<file path="config.mk">
export PLATFORM = asap7
export DESIGN_NAME = spi_eeprom_sequencer
export DESIGN_NICKNAME = d
export VERILOG_FILES = /design/src/rtl/spi_eeprom_pkg.sv /design/src/rtl/spi_byte_handshake.sv /design/src/rtl/spi_eeprom_sequencer.sv
export SDC_FILE = /design/constraint.sdc
export NUM_CORES = 1
export LEC_CHECK = 0
export CORE_ASPECT_RATIO = 1.75
export CORE_MARGIN = 1
export CORE_UTILIZATION = 45
export CORNER = BC
export CTS_CLUSTER_DIAMETER = 50
export DETAILED_ROUTE_END_ITERATION = 8
export DONT_BUFFER_PORTS = 1
export SYNTH_ARGS = -nofsm -noshare
export SYNTH_HDL_FRONTEND = slang
export SYNTH_SLANG_ARGS = --single-unit
</file>
<file path="constraint.sdc">
# times in ps, capacitances in fF
create_clock -name clk -period 278 [get_ports clk]
set_clock_uncertainty 20 [all_clocks]
set_input_delay 27.8 -clock clk [delete_from_list [all_inputs] [get_ports clk]]
set_output_delay 27.8 -clock clk [all_outputs]
set_load 5 [all_outputs]
</file>
<file path="src/rtl/spi_eeprom_pkg.sv">
// Shared definitions for the SPI EEPROM command sequencer: 25xx opcodes,
// status-register bit positions and the state encodings of the sequencer
// and its byte handshake engine.
package spi_eeprom_pkg;

    localparam int unsigned BYTE_W = 8;

    localparam logic [BYTE_W-1:0] CMD_WREN  = 8'h06;
    localparam logic [BYTE_W-1:0] CMD_WRITE = 8'h02;
    localparam logic [BYTE_W-1:0] CMD_READ  = 8'h03;
    localparam logic [BYTE_W-1:0] CMD_RDSR  = 8'h05;

    // Write-in-progress flag in the RDSR status byte
    localparam int unsigned WIP_BIT = 0;

    typedef enum logic [2:0] {
        ST_IDLE  = 3'd0,
        ST_WREN  = 3'd1,
        ST_GAP   = 3'd2,
        ST_FRAME = 3'd3,
        ST_POLL  = 3'd4,
        ST_RESP  = 3'd5
    } seq_state_t;

    typedef enum logic [1:0] {
        HS_IDLE    = 2'd0,
        HS_ISSUE   = 2'd1,
        HS_WAIT_LO = 2'd2,
        HS_WAIT_HI = 2'd3
    } hs_state_t;

endpackage

</file>
<file path="src/rtl/spi_byte_handshake.sv">
// One-byte handshake with the SPI byte engine.
// A go pulse latches tx/cont; the engine then sees one byte_start pulse once
// it is ready, and done pulses (with rx valid) when it returns to ready.
// Ports: clk, rst (sync, active-high); go/tx/cont from the sequencer;
//        done/rx back to the sequencer; byte_start/byte_continued/byte_tx
//        to the engine; byte_rx/byte_ready from the engine.
module spi_byte_handshake
    import spi_eeprom_pkg::*;
(
    input  logic              clk,
    input  logic              rst,
    input  logic              go,
    input  logic [BYTE_W-1:0] tx,
    input  logic              cont,
    output logic              done,
    output logic [BYTE_W-1:0] rx,
    output logic              byte_start,
    output logic              byte_continued,
    output logic [BYTE_W-1:0] byte_tx,
    input  logic [BYTE_W-1:0] byte_rx,
    input  logic              byte_ready
);

    hs_state_t state;
    hs_state_t state_next;
    logic      start_c;
    logic      done_c;

    // State register
    always_ff @(posedge clk) begin
        if (rst) state <= HS_IDLE;
        else     state <= state_next;
    end

    // Next state
    always_comb begin
        state_next = state;
        case (state)
            HS_IDLE:    if (go)          state_next = HS_ISSUE;
            HS_ISSUE:   if (byte_ready)  state_next = HS_WAIT_LO;
            // byte_ready may already be low on the start cycle
            HS_WAIT_LO: if (!byte_ready) state_next = HS_WAIT_HI;
            HS_WAIT_HI: if (byte_ready)  state_next = HS_IDLE;
            default:                     state_next = HS_IDLE;
        endcase
    end

    // Output decode
    always_comb begin
        start_c = (state == HS_ISSUE)   && byte_ready;
        done_c  = (state == HS_WAIT_HI) && byte_ready;
    end

    // Registered engine-side and sequencer-side outputs
    always_ff @(posedge clk) begin
        if (rst) begin
            byte_start     <= 1'b0;
            byte_continued <= 1'b0;
            byte_tx        <= 8'hFF;
            done           <= 1'b0;
            rx             <= '0;
        end else begin
            byte_start <= start_c;
            done       <= done_c;
            // tx/cont stay put from the start pulse until the next byte is issued
            if ((state == HS_IDLE) && go) begin
                byte_tx        <= tx;
                byte_continued <= cont;
            end
            if (done_c) rx <= byte_rx;
        end
    end

endmodule

</file>
<file path="src/rtl/spi_eeprom_sequencer.sv">
// Turns one read/write request into 25xx SPI EEPROM byte frames:
//   write: WREN frame, gap, WRITE frame {02, A[15:8], A[7:0], wdata}
//   read : READ frame {03, A[15:8], A[7:0], DUMMY_BYTE}, last rx -> rsp_rdata
// Optional macro SPI_WIP_POLL_EN: after a WRITE frame, poll RDSR {05, DUMMY}
// with gaps until WIP clears (rsp_err=0) or POLL_MAX polls expire (rsp_err=1).
// Ports: clk, rst (sync, active-high); req_* request side; rsp_* response
//        side; byte_* connect to the SPI byte engine.
module spi_eeprom_sequencer
    import spi_eeprom_pkg::*;
#(
    parameter int unsigned       ADDR_W     = 16,
    parameter int unsigned       GAP_CYCLES = 4,
    parameter logic [BYTE_W-1:0] DUMMY_BYTE = 8'hFF,
    parameter int unsigned       POLL_MAX   = 1023
) (
    input  logic              clk,
    input  logic              rst,
    input  logic              req_valid,
    output logic              req_ready,
    input  logic              req_write,
    input  logic [ADDR_W-1:0] req_addr,
    input  logic [BYTE_W-1:0] req_wdata,
    output logic              rsp_valid,
    output logic [BYTE_W-1:0] rsp_rdata,
    output logic              rsp_err,
    output logic              byte_start,
    output logic              byte_continued,
    output logic [BYTE_W-1:0] byte_tx,
    input  logic [BYTE_W-1:0] byte_rx,
    input  logic              byte_ready
);

    localparam int unsigned GAP_W = $clog2(GAP_CYCLES + 2);

    seq_state_t        state;
    seq_state_t        state_next;
    logic              accept_c;
    logic              busy;
    logic [1:0]        idx;
    logic [GAP_W-1:0]  gap_cnt;
    logic              wr_q;
    logic [ADDR_W-1:0] addr_q;
    logic [BYTE_W-1:0] wdata_q;
    logic [15:0]       addr_wire;
    logic              go_c;
    logic [BYTE_W-1:0] tx_c;
    logic              cont_c;
    logic              last_c;
    logic              hs_done;
    logic [BYTE_W-1:0] hs_rx;

`ifdef SPI_WIP_POLL_EN
    localparam int unsigned POLL_W = $clog2(POLL_MAX + 1);
    logic              wr_done_q;
    logic [POLL_W-1:0] poll_cnt;
`endif

    assign req_ready = (state == ST_IDLE) && !rst;
    assign accept_c  = req_valid && req_ready;
    assign addr_wire = 16'(addr_q);

    // State register
    always_ff @(posedge clk) begin
        if (rst) state <= ST_IDLE;
        else     state <= state_next;
    end

    // Next state
    always_comb begin
        state_next = state;
        case (state)
            ST_IDLE:  if (accept_c) state_next = req_write ? ST_WREN : ST_FRAME;
            ST_WREN:  if (hs_done)  state_next = ST_GAP;
            ST_GAP: begin
                if (gap_cnt <= GAP_W'(1)) begin
`ifdef SPI_WIP_POLL_EN
                    state_next = wr_done_q ? ST_POLL : ST_FRAME;
`else
                    state_next = ST_FRAME;
`endif
                end
            end
            ST_FRAME: begin
                if (hs_done && last_c) begin
`ifdef SPI_WIP_POLL_EN
                    state_next = wr_q ? ST_GAP : ST_RESP;
`else
                    state_next = ST_RESP;
`endif
                end
            end
`ifdef SPI_WIP_POLL_EN
            ST_POLL: begin
                if (hs_done && last_c) begin
                    if (!hs_rx[WIP_BIT] || (poll_cnt >= POLL_W'(POLL_MAX - 1)))
                        state_next = ST_RESP;
                    else
                        state_next = ST_GAP;
                end
            end
`endif
            ST_RESP:  state_next = ST_IDLE;
            default:  state_next = ST_IDLE;
        endcase
    end

    // Byte selection for the current frame position
    always_comb begin
        go_c   = 1'b0;
        tx_c   = DUMMY_BYTE;
        cont_c = 1'b0;
        last_c = 1'b0;
        case (state)
            ST_WREN: begin
                go_c   = !busy;
                tx_c   = CMD_WREN;
                last_c = 1'b1;
            end
            ST_FRAME: begin
                go_c   = !busy;
                cont_c = (idx != 2'd3);
                last_c = (idx == 2'd3);
                case (idx)
                    2'd0:    tx_c = wr_q ? CMD_WRITE : CMD_READ;
                    2'd1:    tx_c = addr_wire[15:8];
                    2'd2:    tx_c = addr_wire[7:0];
                    default: tx_c = wr_q ? wdata_q : DUMMY_BYTE;
                endcase
            end
`ifdef SPI_WIP_POLL_EN
            ST_POLL: begin
                go_c   = !busy;
                cont_c = (idx == 2'd0);
                last_c = (idx != 2'd0);
                tx_c   = (idx == 2'd0) ? CMD_RDSR : DUMMY_BYTE;
            end
`endif
            default: ;
        endcase
    end

    // Request latch, byte progress, gap timer and response registers
    always_ff @(posedge clk) begin
        if (rst) begin
            wr_q      <= 1'b0;
            addr_q    <= '0;
            wdata_q   <= '0;
            busy      <= 1'b0;
            idx       <= 2'd0;
            gap_cnt   <= '0;
            rsp_valid <= 1'b0;
            rsp_rdata <= '0;
        end else begin
            if (accept_c) begin
                wr_q    <= req_write;
                addr_q  <= req_addr;
                wdata_q <= req_wdata;
            end
            if (go_c)         busy <= 1'b1;
            else if (hs_done) busy <= 1'b0;
            if (state_next != state) idx <= 2'd0;
            else if (hs_done)        idx <= idx + 2'd1;
            if ((state_next == ST_GAP) && (state != ST_GAP)) gap_cnt <= GAP_W'(GAP_CYCLES);
            else if (state == ST_GAP)                        gap_cnt <= gap_cnt - GAP_W'(1);
            rsp_valid <= (state_next == ST_RESP);
            if (state_next == ST_RESP) rsp_rdata <= wr_q ? 8'h00 : hs_rx;
        end
    end

`ifdef SPI_WIP_POLL_EN
    // Poll bookkeeping; the counter saturates at POLL_MAX
    always_ff @(posedge clk) begin
        if (rst) begin
            wr_done_q <= 1'b0;
            poll_cnt  <= '0;
            rsp_err   <= 1'b0;
        end else begin
            if (accept_c) begin
                wr_done_q <= 1'b0;
                poll_cnt  <= '0;
            end else begin
                if ((state == ST_FRAME) && (state_next == ST_GAP)) wr_done_q <= 1'b1;
                if ((state == ST_POLL) && hs_done && last_c && (poll_cnt != POLL_W'(POLL_MAX)))
                    poll_cnt <= poll_cnt + POLL_W'(1);
            end
            if (state_next == ST_RESP) rsp_err <= (state == ST_POLL) && hs_rx[WIP_BIT];
        end
    end
`else
    assign rsp_err = 1'b0;
`endif

    spi_byte_handshake u_hs (
        .clk            (clk),
        .rst            (rst),
        .go             (go_c),
        .tx             (tx_c),
        .cont           (cont_c),
        .done           (hs_done),
        .rx             (hs_rx),
        .byte_start     (byte_start),
        .byte_continued (byte_continued),
        .byte_tx        (byte_tx),
        .byte_rx        (byte_rx),
        .byte_ready     (byte_ready)
    );

endmodule
</file>
==> summary.md, run 1 <==
| Metric | Value |
|---|---|
| Final Wtd Congestion | 0.518 |
| Filler cell count | 468 |
| P_sw | 206 uW |
| Initial core utilization | 46.6% |
| Slowest cell on crit path | DFFHQNx1 |
| Distinct cell type count after synthesis | 33 |
| Core Rows | 45 |
| Data arrival time of the critical path | 269 ps |
| Worst reg2reg path depth | 6 |
| Main flop type after synthesis | DFFHQNx1 |
| Fin crit share | 89.8% |
| Register area share after synthesis | 45.9% |
| Fin crit period | 250 ps |
| # setup viols final | 0 |
| Max Slew Vio Count | 0 |
| Nature of the critical path endpoint | flip-flop |
| Clock power share | 37.2% |
| Clock-pin slew on the worst setup and hold paths | 16 ps |
| Fin cells | 504 |
| Sequential share of power | 47.5% |
| Pint | 604 uW |
| Grt ovf | 0 |
| CP Buf/Inv Count | 2 |
| Layout cell share with drive strength beyond 1 | 43.5% |
| Top cells by count, synth | DFFHQNx1 (63), INVx1 (49), NAND2x1 (33) |
| GRT Total Usage | 7.59% |
| CORE AREA | 85.9 um^2 |
| Placed cell count | 372 |
| Dominant cells by area after synthesis | DFFHQNx1 (46%), NAND2x1 (7.2%), OA211x2 (7.0%), INVx1 (5.3%), AND3x1 (3.1%) |
| Crit Path Max Fanout | 52 |
| Die width | 9.13 um |
| Hold Path Cell Cnt | 4 |
| Reg2Reg Setup Slack | 28 ps |
| Maxcap violations | 0 |
| CP max stage delay | 64 ps |
| IO Pins | 58 |
| VDD IR-drop max | 0.00353 V |
| Final hold viol count | 0 |
| Most numerous cell in the Yosys netlist | DFFHQNx1 |
| Avg Inst Size Synth | 0.134 um^2 |
| Drt drc | 0 |
| P per Cell Area | 15,600 mW/mm^2 |
| M3 routed WL | 419 um |
| DRT M2 WL | 298 um |
| RSZ-0062 raised after global routing | no |
| CTS max path bufs | 2 |
| Vias in the first global route | 2,864 |
| Hold WC Path Type | primary input to flip-flop |
| Critical path class | flip-flop to flip-flop |
| Pre-CTS setup slack | 56.3 ps |
| F_max | 4010 MHz |
| WP depth | 6 |
| Worst hold slack | 2.68 ps |
| Ys async rst share | 0% |
| N_diodes | 0 |
| Worst Slack Setup Final | 28.4 ps |
| TritonCTS Buffers | 9 |
| Final ANT Viol Nets | 0 |
| Routed WL per cell | 1.60 um |
| Die Span Y | 14.5 um |
| Synthesized instance count | 299 |
| Port Buffers | 0 |
| Root Driver | BUFx4 |
| HPWL Detailed | 538 um |
| WL M4 | 50 um |
| First-pass GRT wire length | 1290 um |
| Yosys top cell area share | 45.9% |
| #FFs+latches synth | 63 |
| Post-Syn Area | 40.1 um^2 |
| Area grow syn2layout | 29.4% |
| Gate power share | 15.3% |
| Fin util | 60.3% |
| H-tree depth | 3 |
| Avg Vias per Cell | 6.01 |
| Via count | 3,028 |
| Leading area contributor after synthesis | DFFHQNx1 |
| Die area | 132 um^2 |
| Fraction of power spent switching nets | 25.5% |
| Critical Path Source Type | flip-flop |
| Largest net degree at the start of global routing | 53 |
| CTS sink count | 63 |
| Leak | 30.2 nW |
| Status | finished clean |
| Clk Latency, worst-skew pair | 46 ps |
| CP delay by family, top | simple AND/OR/NAND/NOR gates |
| Most used cell along the critical path | NAND2x1 |
| Max_slew headroom | 66.5% |
| Starting DRT DRC Count | 39 |
| Routed WL | 805 um |
| Cell Chain, Critical Path | NAND2x1 -> OR4x1 -> BUFx6f -> NAND2x1 -> OA211x2 -> BUFx2 |
| 1st-pass router iterations | 3 |
| Synthesis Warnings | 1 |
| Critical Path RT | 298 ps |
| Total negative slack | 0 ps |
| Nets | 446 |
| Syn_nets | 336 |
| CTS tree | done |
| Worst-Margin Slew | 107 ps |
through the flow:
step	area, um^2	total power [mW]
2_1_floorplan	40.1	0.479
3_3_place_gp	41.3	0.481
3_5_place_dp	41.3	0.481
4_1_cts	50.7	0.808
5_1_grt	51.8	0.829
6_report	51.8	0.810
worst reg2reg max path: stages, from the launching register on:
cell and delay, ps:
DFFHQNx1 64, NAND2x1 19, OR4x1 32, BUFx6f 23, NAND2x1 50, OA211x2 22
BUFx2 14
power groups by stage:
stage	Clock (mW)	Sequential, mW	Combinational [mW]
2_1_floorplan	0	0.392	0.0870
3_3_place_gp	0	0.397	0.0839
3_5_place_dp	0	0.397	0.0845
4_1_cts	0.303	0.385	0.120
5_1_grt	0.313	0.385	0.130
6_report	0.301	0.384	0.124
sequential cells by signal (all words and copies together) (netlist names), 2 cells and up:
| name | flops |
|---|---|
| u_hs.state | 2 |
| wdata_q | 8 |
| idx | 2 |
| state | 3 |
| gap_cnt | 3 |
| rsp_rdata | 8 |
| u_hs.byte_tx | 8 |
| addr_q | 16 |
| u_hs.rx | 8 |
cells by family (layout without fill, tap and decap cells):
family | after synthesis | count (layout) | share of synthesized area [%]
other | 1 | 1 | 0.109
AO/OA/AOI/OAI | 75 | 75 | 23.3
flip-flops | 63 | 63 | 45.9
AND/OR/NAND/NOR | 84 | 84 | 19.3
XOR/XNOR | 3 | 3 | 1.20
buffers and inverters | 73 | 188 | 10.2
final timing paths:
check	from	end
setup reg to reg	state[0]$_SDFF_PP0_	wdata_q[1]$_SDFFE_PP0P_
hold / removal	req_valid	state[0]$_SDFF_PP0_
hold reg to reg	u_hs.rx[7]$_SDFFE_PP0P_	rsp_rdata[7]$_SDFFE_PP0P_
setup / recovery	state[0]$_SDFF_PP0_	wdata_q[1]$_SDFFE_PP0P_
cell type report:
class / instances / area, um^2 / area share [%]
Timing Repair Buffer: 121 / 8.95 / 17.3
Inverter: 51 / 2.26 / 4.36
Tap cell: 90 / 2.62 / 5.06
Multi-Input combinational cell: 162 / 17.6 / 33.9
Sequential cell: 63 / 18.4 / 35.4
Tie cell: 1 / 0.0437 / 0.0844
Clock inverter: 3 / 0.248 / 0.478
Clock buffer: 13 / 1.78 / 3.43
cells in the final DEF (no fill, tap or decap), drive strengths merged, types with 2 or more instances in the layout:
master  instances
AO22            8
AO32            5
OA211          24
OR5             3
XNOR2           2
AOI21           4
OAI21           2
DFFHQN         63
OR3            10
NOR2            6
AND4            6
AOI211          2
AO21           10
BUF           134
INV            54
AND3           14
AO31            2
OAI22           8
OA21            4
OR4             3
AND2            6
NAND2          34
AO221           5
timing repair:
item,CTS,global route
resized for setup,0,0
hold buffers,101,15
endpoints found under the hold margin,61,15
setup buffers,0,0
routing by layer:
layer	vias to the layer above	share of wire, %	GRT usage, %
M1	1241	-	-
M2	1620	37	14.9
M3	128	52	15.5
M4	39	6.2	3.24
M5	0	4.5	3.36
M6	0	0	0
M7	-	0	0
Power figures use the tool's default switching activity.
==> inputs of run 2 (changes only) <==
--- a/config.mk
+++ b/config.mk
@@ -5,6 +5,7 @@
 export SDC_FILE = /design/constraint.sdc
 export NUM_CORES = 1
 export LEC_CHECK = 0
+export ABC_AREA = 1
 export CORE_ASPECT_RATIO = 1.75
 export CORE_MARGIN = 1
 export CORE_UTILIZATION = 45
==> run 2 against run 1 <==
Against the previous run: fmax grew 6.2%; utilization shrank 0.27 points; count of clock-buffer cells in the layout grew 2; critical path type unchanged; critical endpoint is now wdata_q[3]$_SDFFE_PP0P_; largest cell class is now multi-input combinational cells; largest power group unchanged.
==> summary.md, run 2 <==
| Metric | Value |
|---|---|
| Max_slew headroom | 61.0% |
| CP max stage delay | 54 ps |
| Clock-pin slew on the worst setup and hold paths | 17 ps |
| Die area | 136 um^2 |
| Biggest register | addr_q |
| Critical Path Source Type | flip-flop |
| CORE AREA | 89.2 um^2 |
| Pre-CTS setup slack | 53.9 ps |
| Crit Path Max Fanout | 18 |
| Starting DRT DRC Count | 50 |
| Cell Chain, Critical Path | NAND2x2 -> NOR2x2 -> NAND2x2 -> BUFx3 -> NAND2x1 -> OA211x2 -> BUFx2 |
| Clk Latency, worst-skew pair | 46 ps |
| Initial core utilization | 46.3% |
| Total negative slack | 0 ps |
| Max Slew Vio Count | 0 |
| Synthesized instance count | 311 |
| Fin crit share | 84.6% |
| HPWL Detailed | 583 um |
| Final Wtd Congestion | 0.556 |
| Final hold viol count | 0 |
| Register area share after synthesis | 44.5% |
| Syn_nets | 348 |
| Worst hold slack | 5.13 ps |
| IO Pins | 58 |
| Hold-fix buffers, CTS | 101 |
| Slowest cell on crit path | DFFHQNx1 |
| Most common cell after layout, fill and taps aside | BUFx2 |
| Leading area contributor after synthesis | DFFHQNx1 |
| Critical Path RT | 300 ps |
| Worst Slack Setup Final | 42.9 ps |
| #FFs+latches synth | 63 |
| CTS sink count | 63 |
| Dominant cells by area after synthesis | DFFHQNx1 (44%), NAND2x1 (8.1%), OA211x2 (7.1%), INVx1 (4.9%), NOR2x1 (4.9%) |
| Fin crit period | 235 ps |
| Port Buffers | 0 |
| 1st-pass router iterations | 3 |
| Ys async rst share | 0% |
| Hold WC Path Type | primary input to flip-flop |
| Data arrival time of the critical path | 257 ps |
| Most numerous cell in the Yosys netlist | DFFHQNx1 |
| Avg Vias per Cell | 5.75 |
| TritonCTS Buffers | 9 |
| Nature of the critical path endpoint | flip-flop |
| Grt ovf | 0 |
| Avg Inst Size Synth | 0.133 um^2 |
| Post-Syn Area | 41.3 um^2 |
| Core Rows | 46 |
| WP depth | 7 |
| Design area | 53.6 um^2 |
| Yosys top cell area share | 44.5% |
| Via count | 3,023 |
| Die width | 9.24 um |
| Area grow syn2layout | 29.7% |
| CP Buf/Inv Count | 2 |
| Final ANT Viol Nets | 0 |
| Worst-Margin Slew | 125 ps |
| PostCTS Resize Cnt | 0 |
| CTS tree | done |
| Drt drc | 0 |
| VDD IR-drop max | 0.00325 V |
| Distinct cell type count after synthesis | 30 |
| H-tree depth | 3 |
| Fin util | 60.0% |
| Routed WL | 860 um |
| Leak | 32.2 nW |
| F_max | 4250 MHz |
| Post-DP Area | 43.1 um^2 |
| RSZ-0062 raised after global routing | no |
| First-pass GRT wire length | 1390 um |
| Top cells by count, synth | DFFHQNx1 (63), INVx1 (46), NAND2x1 (38) |
| Hold Path Cell Cnt | 4 |
| Commonest cells after routing, fill and taps aside | BUFx2 (119), DFFHQNx1 (63), INVx1 (46) |
| Post-CTS Setup Bufs | 0 |
| Nets | 466 |
| # setup viols final | 0 |
| N_diodes | 0 |
| Critical path class | flip-flop to flip-flop |
| Largest net degree at the start of global routing | 46 |
| Layout cell share with drive strength beyond 1 | 44.2% |
| Overall Power | 828 uW |
| Status | finished clean |
| CP delay by family, top | simple AND/OR/NAND/NOR gates |
| Worst reg2reg path depth | 7 |
| Most used cell along the critical path | NAND2x2 |
| CTS max path bufs | 2 |
| Die Span Y | 14.7 um |
| Fin cells | 526 |
| GRT Total Usage | 8.16% |
| Placed cell count | 393 |
| Routed WL per cell | 1.63 um |
| Vias in the first global route | 3,070 |
| Root Driver | BUFx4 |
| P per Cell Area | 15,500 mW/mm^2 |
| Main flop type after synthesis | DFFHQNx1 |
| Maxcap violations | 0 |
| Max reg flops | 16 |
| Synthesis Warnings | 1 |
-- run 2: power breakdown --
part / switching (mW) / internal (mW) / total (mW)
clock network: 0.126 / 0.169 / 0.294
registers: 0.0164 / 0.373 / 0.389
logic: 0.0742 / 0.0702 / 0.144
total: 0.216 / 0.612 / 0.828
-- run 2: worst register-to-register path, stage by stage (launching register included) --
cell and delay, ps:
DFFHQNx1 54, NAND2x2 21, NOR2x2 19, NAND2x2 34
BUFx3 35, NAND2x1 10, OA211x2 26, BUFx2 14
-- run 2: per-layer routing --
layer | track usage (%) | share of wire (%) | vias to the layer above | wire length, um
M7 | 0 | 0 | - | 0
M1 | - | - | 1260 | -
M6 | 0 | 0 | 0 | 0
M5 | 3.19 | 4.2 | 0 | 36
M4 | 3.02 | 5.2 | 38 | 45
M2 | 14.4 | 36 | 1621 | 306
M3 | 18.7 | 55 | 104 | 471
-- run 2: path summary, 6_finish.rpt --
check                                         from                               end  slack [ps]
setup / recovery               state[2]$_SDFF_PP0_           wdata_q[3]$_SDFFE_PP0P_          43
hold / removal                         req_addr[8]            addr_q[8]$_SDFFE_PP0P_           5
setup reg to reg               state[2]$_SDFF_PP0_           wdata_q[3]$_SDFFE_PP0P_          43
hold reg to reg   u_hs.byte_continued$_SDFFE_PP0P_  u_hs.byte_continued$_SDFFE_PP0P_          17
-- run 2: cells by family after synthesis --
| group | Yosys count | synth area share (%) |
|---|---|---|
| AO/OA/AOI/OAI | 94 | 25.6 |
| buffers and inverters | 62 | 8.47 |
| XOR/XNOR | 3 | 1.17 |
| flip-flops | 63 | 44.5 |
| other | 1 | 0.106 |
| AND/OR/NAND/NOR | 88 | 20.1 |
-- run 2: final cells by class --
type | instances | area, um^2
flip-flops and latches | 63 | 18.4
repair buffers | 121 | 8.94
clock buffers | 15 | 1.88
tie cells | 1 | 0.0437
fillers | 519 | 35.6
multi-input cells | 185 | 19.4
clock inverters | 1 | 0.0729
inverters | 48 | 2.19
well taps | 92 | 2.68
==> inputs of run 3 (changes only) <==
==> constraint.sdc (replaced) <==
# times in ps, capacitances in fF
create_clock -name clk -period 200 [get_ports clk]
set_clock_uncertainty 20 [all_clocks]
set_input_delay 20 -clock clk [delete_from_list [all_inputs] [get_ports clk]]
set_output_delay 20 -clock clk [all_outputs]
set_load 5 [all_outputs]
==> run 3 against run 2 <==
Against the previous run: clock power grew 72%; global-route usage grew 0.28 points; non-clock buffer count grew 48; hold slack lost 3.0 ps; register-to-register slack lost 36 ps; combinational power grew 53%; cell area grew 8.1%; critical endpoint is now state[1]$_SDFF_PP0_.
==> summary.md, run 3 (synthesis results as in run 2) <==
| Metric | Value |
|---|---|
| Total negative slack | 0 ps |
| N_diodes | 0 |
| Worst-Margin Slew | 96.6 ps |
| Hold Path Origin | req_write |
| Critical path class | flip-flop to flip-flop |
| Starting DRT DRC Count | 27 |
| Die area | 136 um^2 |
| Leak | 36.2 nW |
| Area grow syn2layout | 40.3% |
| Overall Power | 1.27 mW |
| Area occupied by multi-input gates | 19.4 um^2 |
| Seq. cell area | 18.4 um^2 |
| Drt drc | 0 |
| F_max | 5190 MHz |
| Final Wtd Congestion | 0.553 |
| Hold WC Path Type | primary input to flip-flop |
| Data arrival time of the critical path | 209 ps |
| VDD IR-drop max | 0.00556 V |
| Grt ovf | 0 |
| Vias in the first global route | 3,113 |
| RSZ-0062 raised after global routing | no |
| Root Driver | BUFx4 |
| Via count | 3,216 |
| Die width | 9.24 um |
| Fin crit share | 96.4% |
| Critical Path RT | 216 ps |
| H-tree depth | 3 |
| # setup viols final | 0 |
| 1st-pass router iterations | 4 |
| Reg2Reg Setup Slack | 7 ps |
| Max reg flops | 16 |
| Routed WL per cell | 1.59 um |
| Layout cell share with drive strength beyond 1 | 50.2% |
| Filler cell count | 487 |
| Final hold viol count | 0 |
| CORE AREA | 89.2 um^2 |
| Initial core utilization | 46.3% |
| Clock-pin slew on the worst setup and hold paths | 16 ps |
| Routed WL | 915 um |
| Largest net degree at the start of global routing | 45 |
| IO Pins | 58 |
| Nets | 514 |
| Maxcap violations | 0 |
| Clk Latency, worst-skew pair | 46 ps |
| Crit Path Max Fanout | 4 |
| CTS tree | done |
| GRT Total Usage | 8.45% |
| Hold Path Sink | wr_q$_SDFFE_PP0P_ |
| Max Slew Vio Count | 0 |
| Worst reg2reg path depth | 7 |
| Critical Path Source Type | flip-flop |
| Status | finished clean |
| CTS sink count | 63 |
| TritonCTS Buffers | 9 |
| CTS max path bufs | 2 |
| Hold Path Cell Cnt | 5 |
| Die Span Y | 14.7 um |
| Core Rows | 46 |
| HPWL Detailed | 601 um |
| Commonest cells after routing, fill and taps aside | BUFx2 (153), DFFHQNx1 (62), INVx1 (45) |
| P per Cell Area | 21,900 mW/mm^2 |
| Nature of the critical path endpoint | flip-flop |
| Max_slew headroom | 69.8% |
| FF-to-FF Start | state[2]$_SDFF_PP0_ |
| First-pass GRT wire length | 1420 um |
| Reg2reg end | state[1]$_SDFF_PP0_ |
| Fin crit period | 193 ps |
| Port Buffers | 0 |
| Biggest register | addr_q |
| Fin util | 64.9% |
| Avg Vias per Cell | 5.60 |
| Final ANT Viol Nets | 0 |
| Most common cell after layout, fill and taps aside | BUFx2 |
==> run 3: changes by cell type in the layout (fill, tap and decap cells not counted), sizes merged <==
cell / change
BUF: +47
INV: +1
==> run 3: metal layers <==
layer	share of wire (%)	wire length, um	global-route usage [%]	vias to the layer above
M5	3.7	34	3.53	0
M7	0	0	0	-
M6	0	0	0	0
M3	57	519	19.7	122
M4	5.2	48	2.87	45
M1	-	-	-	1356
M2	34	312	14.5	1693
==> run 3: worst max-delay path by stage <==
stage / from / end / slack, ps / cells past startpoint
6_report: state[2]$_SDFF_PP0_ / state[1]$_SDFF_PP0_ / 7 / 7
5_1_grt: state[2]$_SDFF_PP0_ / state[1]$_SDFF_PP0_ / 4 / 7
4_1_cts: state[2]$_SDFF_PP0_ / addr_q[1]$_SDFFE_PP0P_ / 0.2 / 7
3_5_place_dp: state[2]$_SDFF_PP0_ / wdata_q[4]$_SDFFE_PP0P_ / 9 / 6
3_3_place_gp: state[2]$_SDFF_PP0_ / addr_q[12]$_SDFFE_PP0P_ / 12 / 6
2_1_floorplan: state[2]$_SDFF_PP0_ / rsp_rdata[0]$_SDFFE_PP0P_ / 6 / 5
==> run 3: power breakdown <==
part	leakage [nW]	total [mW]	switching, mW	internal [mW]
Combinational	23.9	0.221	0.108	0.112
Sequential	10.1	0.541	0.0228	0.518
Clock	2.20	0.505	0.187	0.318
==> run 3: cell type report <==
type / count / area share [%]
multi-input combinational: 185 / 33.5
sequential: 63 / 31.7
clock buffer: 14 / 4.03
inverter: 48 / 3.80
tie: 1 / 0.0755
clock inverter: 2 / 0.252
tap: 92 / 4.63
timing repair buffer: 169 / 22.0
==> run 3: through the flow <==
step	setup slack (ps)	cells	instance area [um^2]	hold slack, ps
after CTS	0.209	522	54.0	-27.5
after global routing	3.59	574	57.9	0.0516
after global placement	11.5	405	44.2	-3.66
final	7.26	574	57.9	2.09
after detailed placement	9.44	405	44.2	-3.88
after floorplan	5.64	311	41.3	1.02
==> run 3: critical path: stages, from the launching register on <==
cell      delay (ps)
DFFHQNx2          48
BUFx6f            17
INVx2              6
BUFx3             17
OR4x1             34
AND2x2            19
BUFx2             13
AOI21x1            8
==> run 3: timing repair <==
item / CTS / global route
setup buffers: 0 / 1
hold buffers: 101 / 51
gates resized for setup: 0 / 1
endpoints found under the hold margin: 54 / 23
setup endpoints to repair: 0 / 11
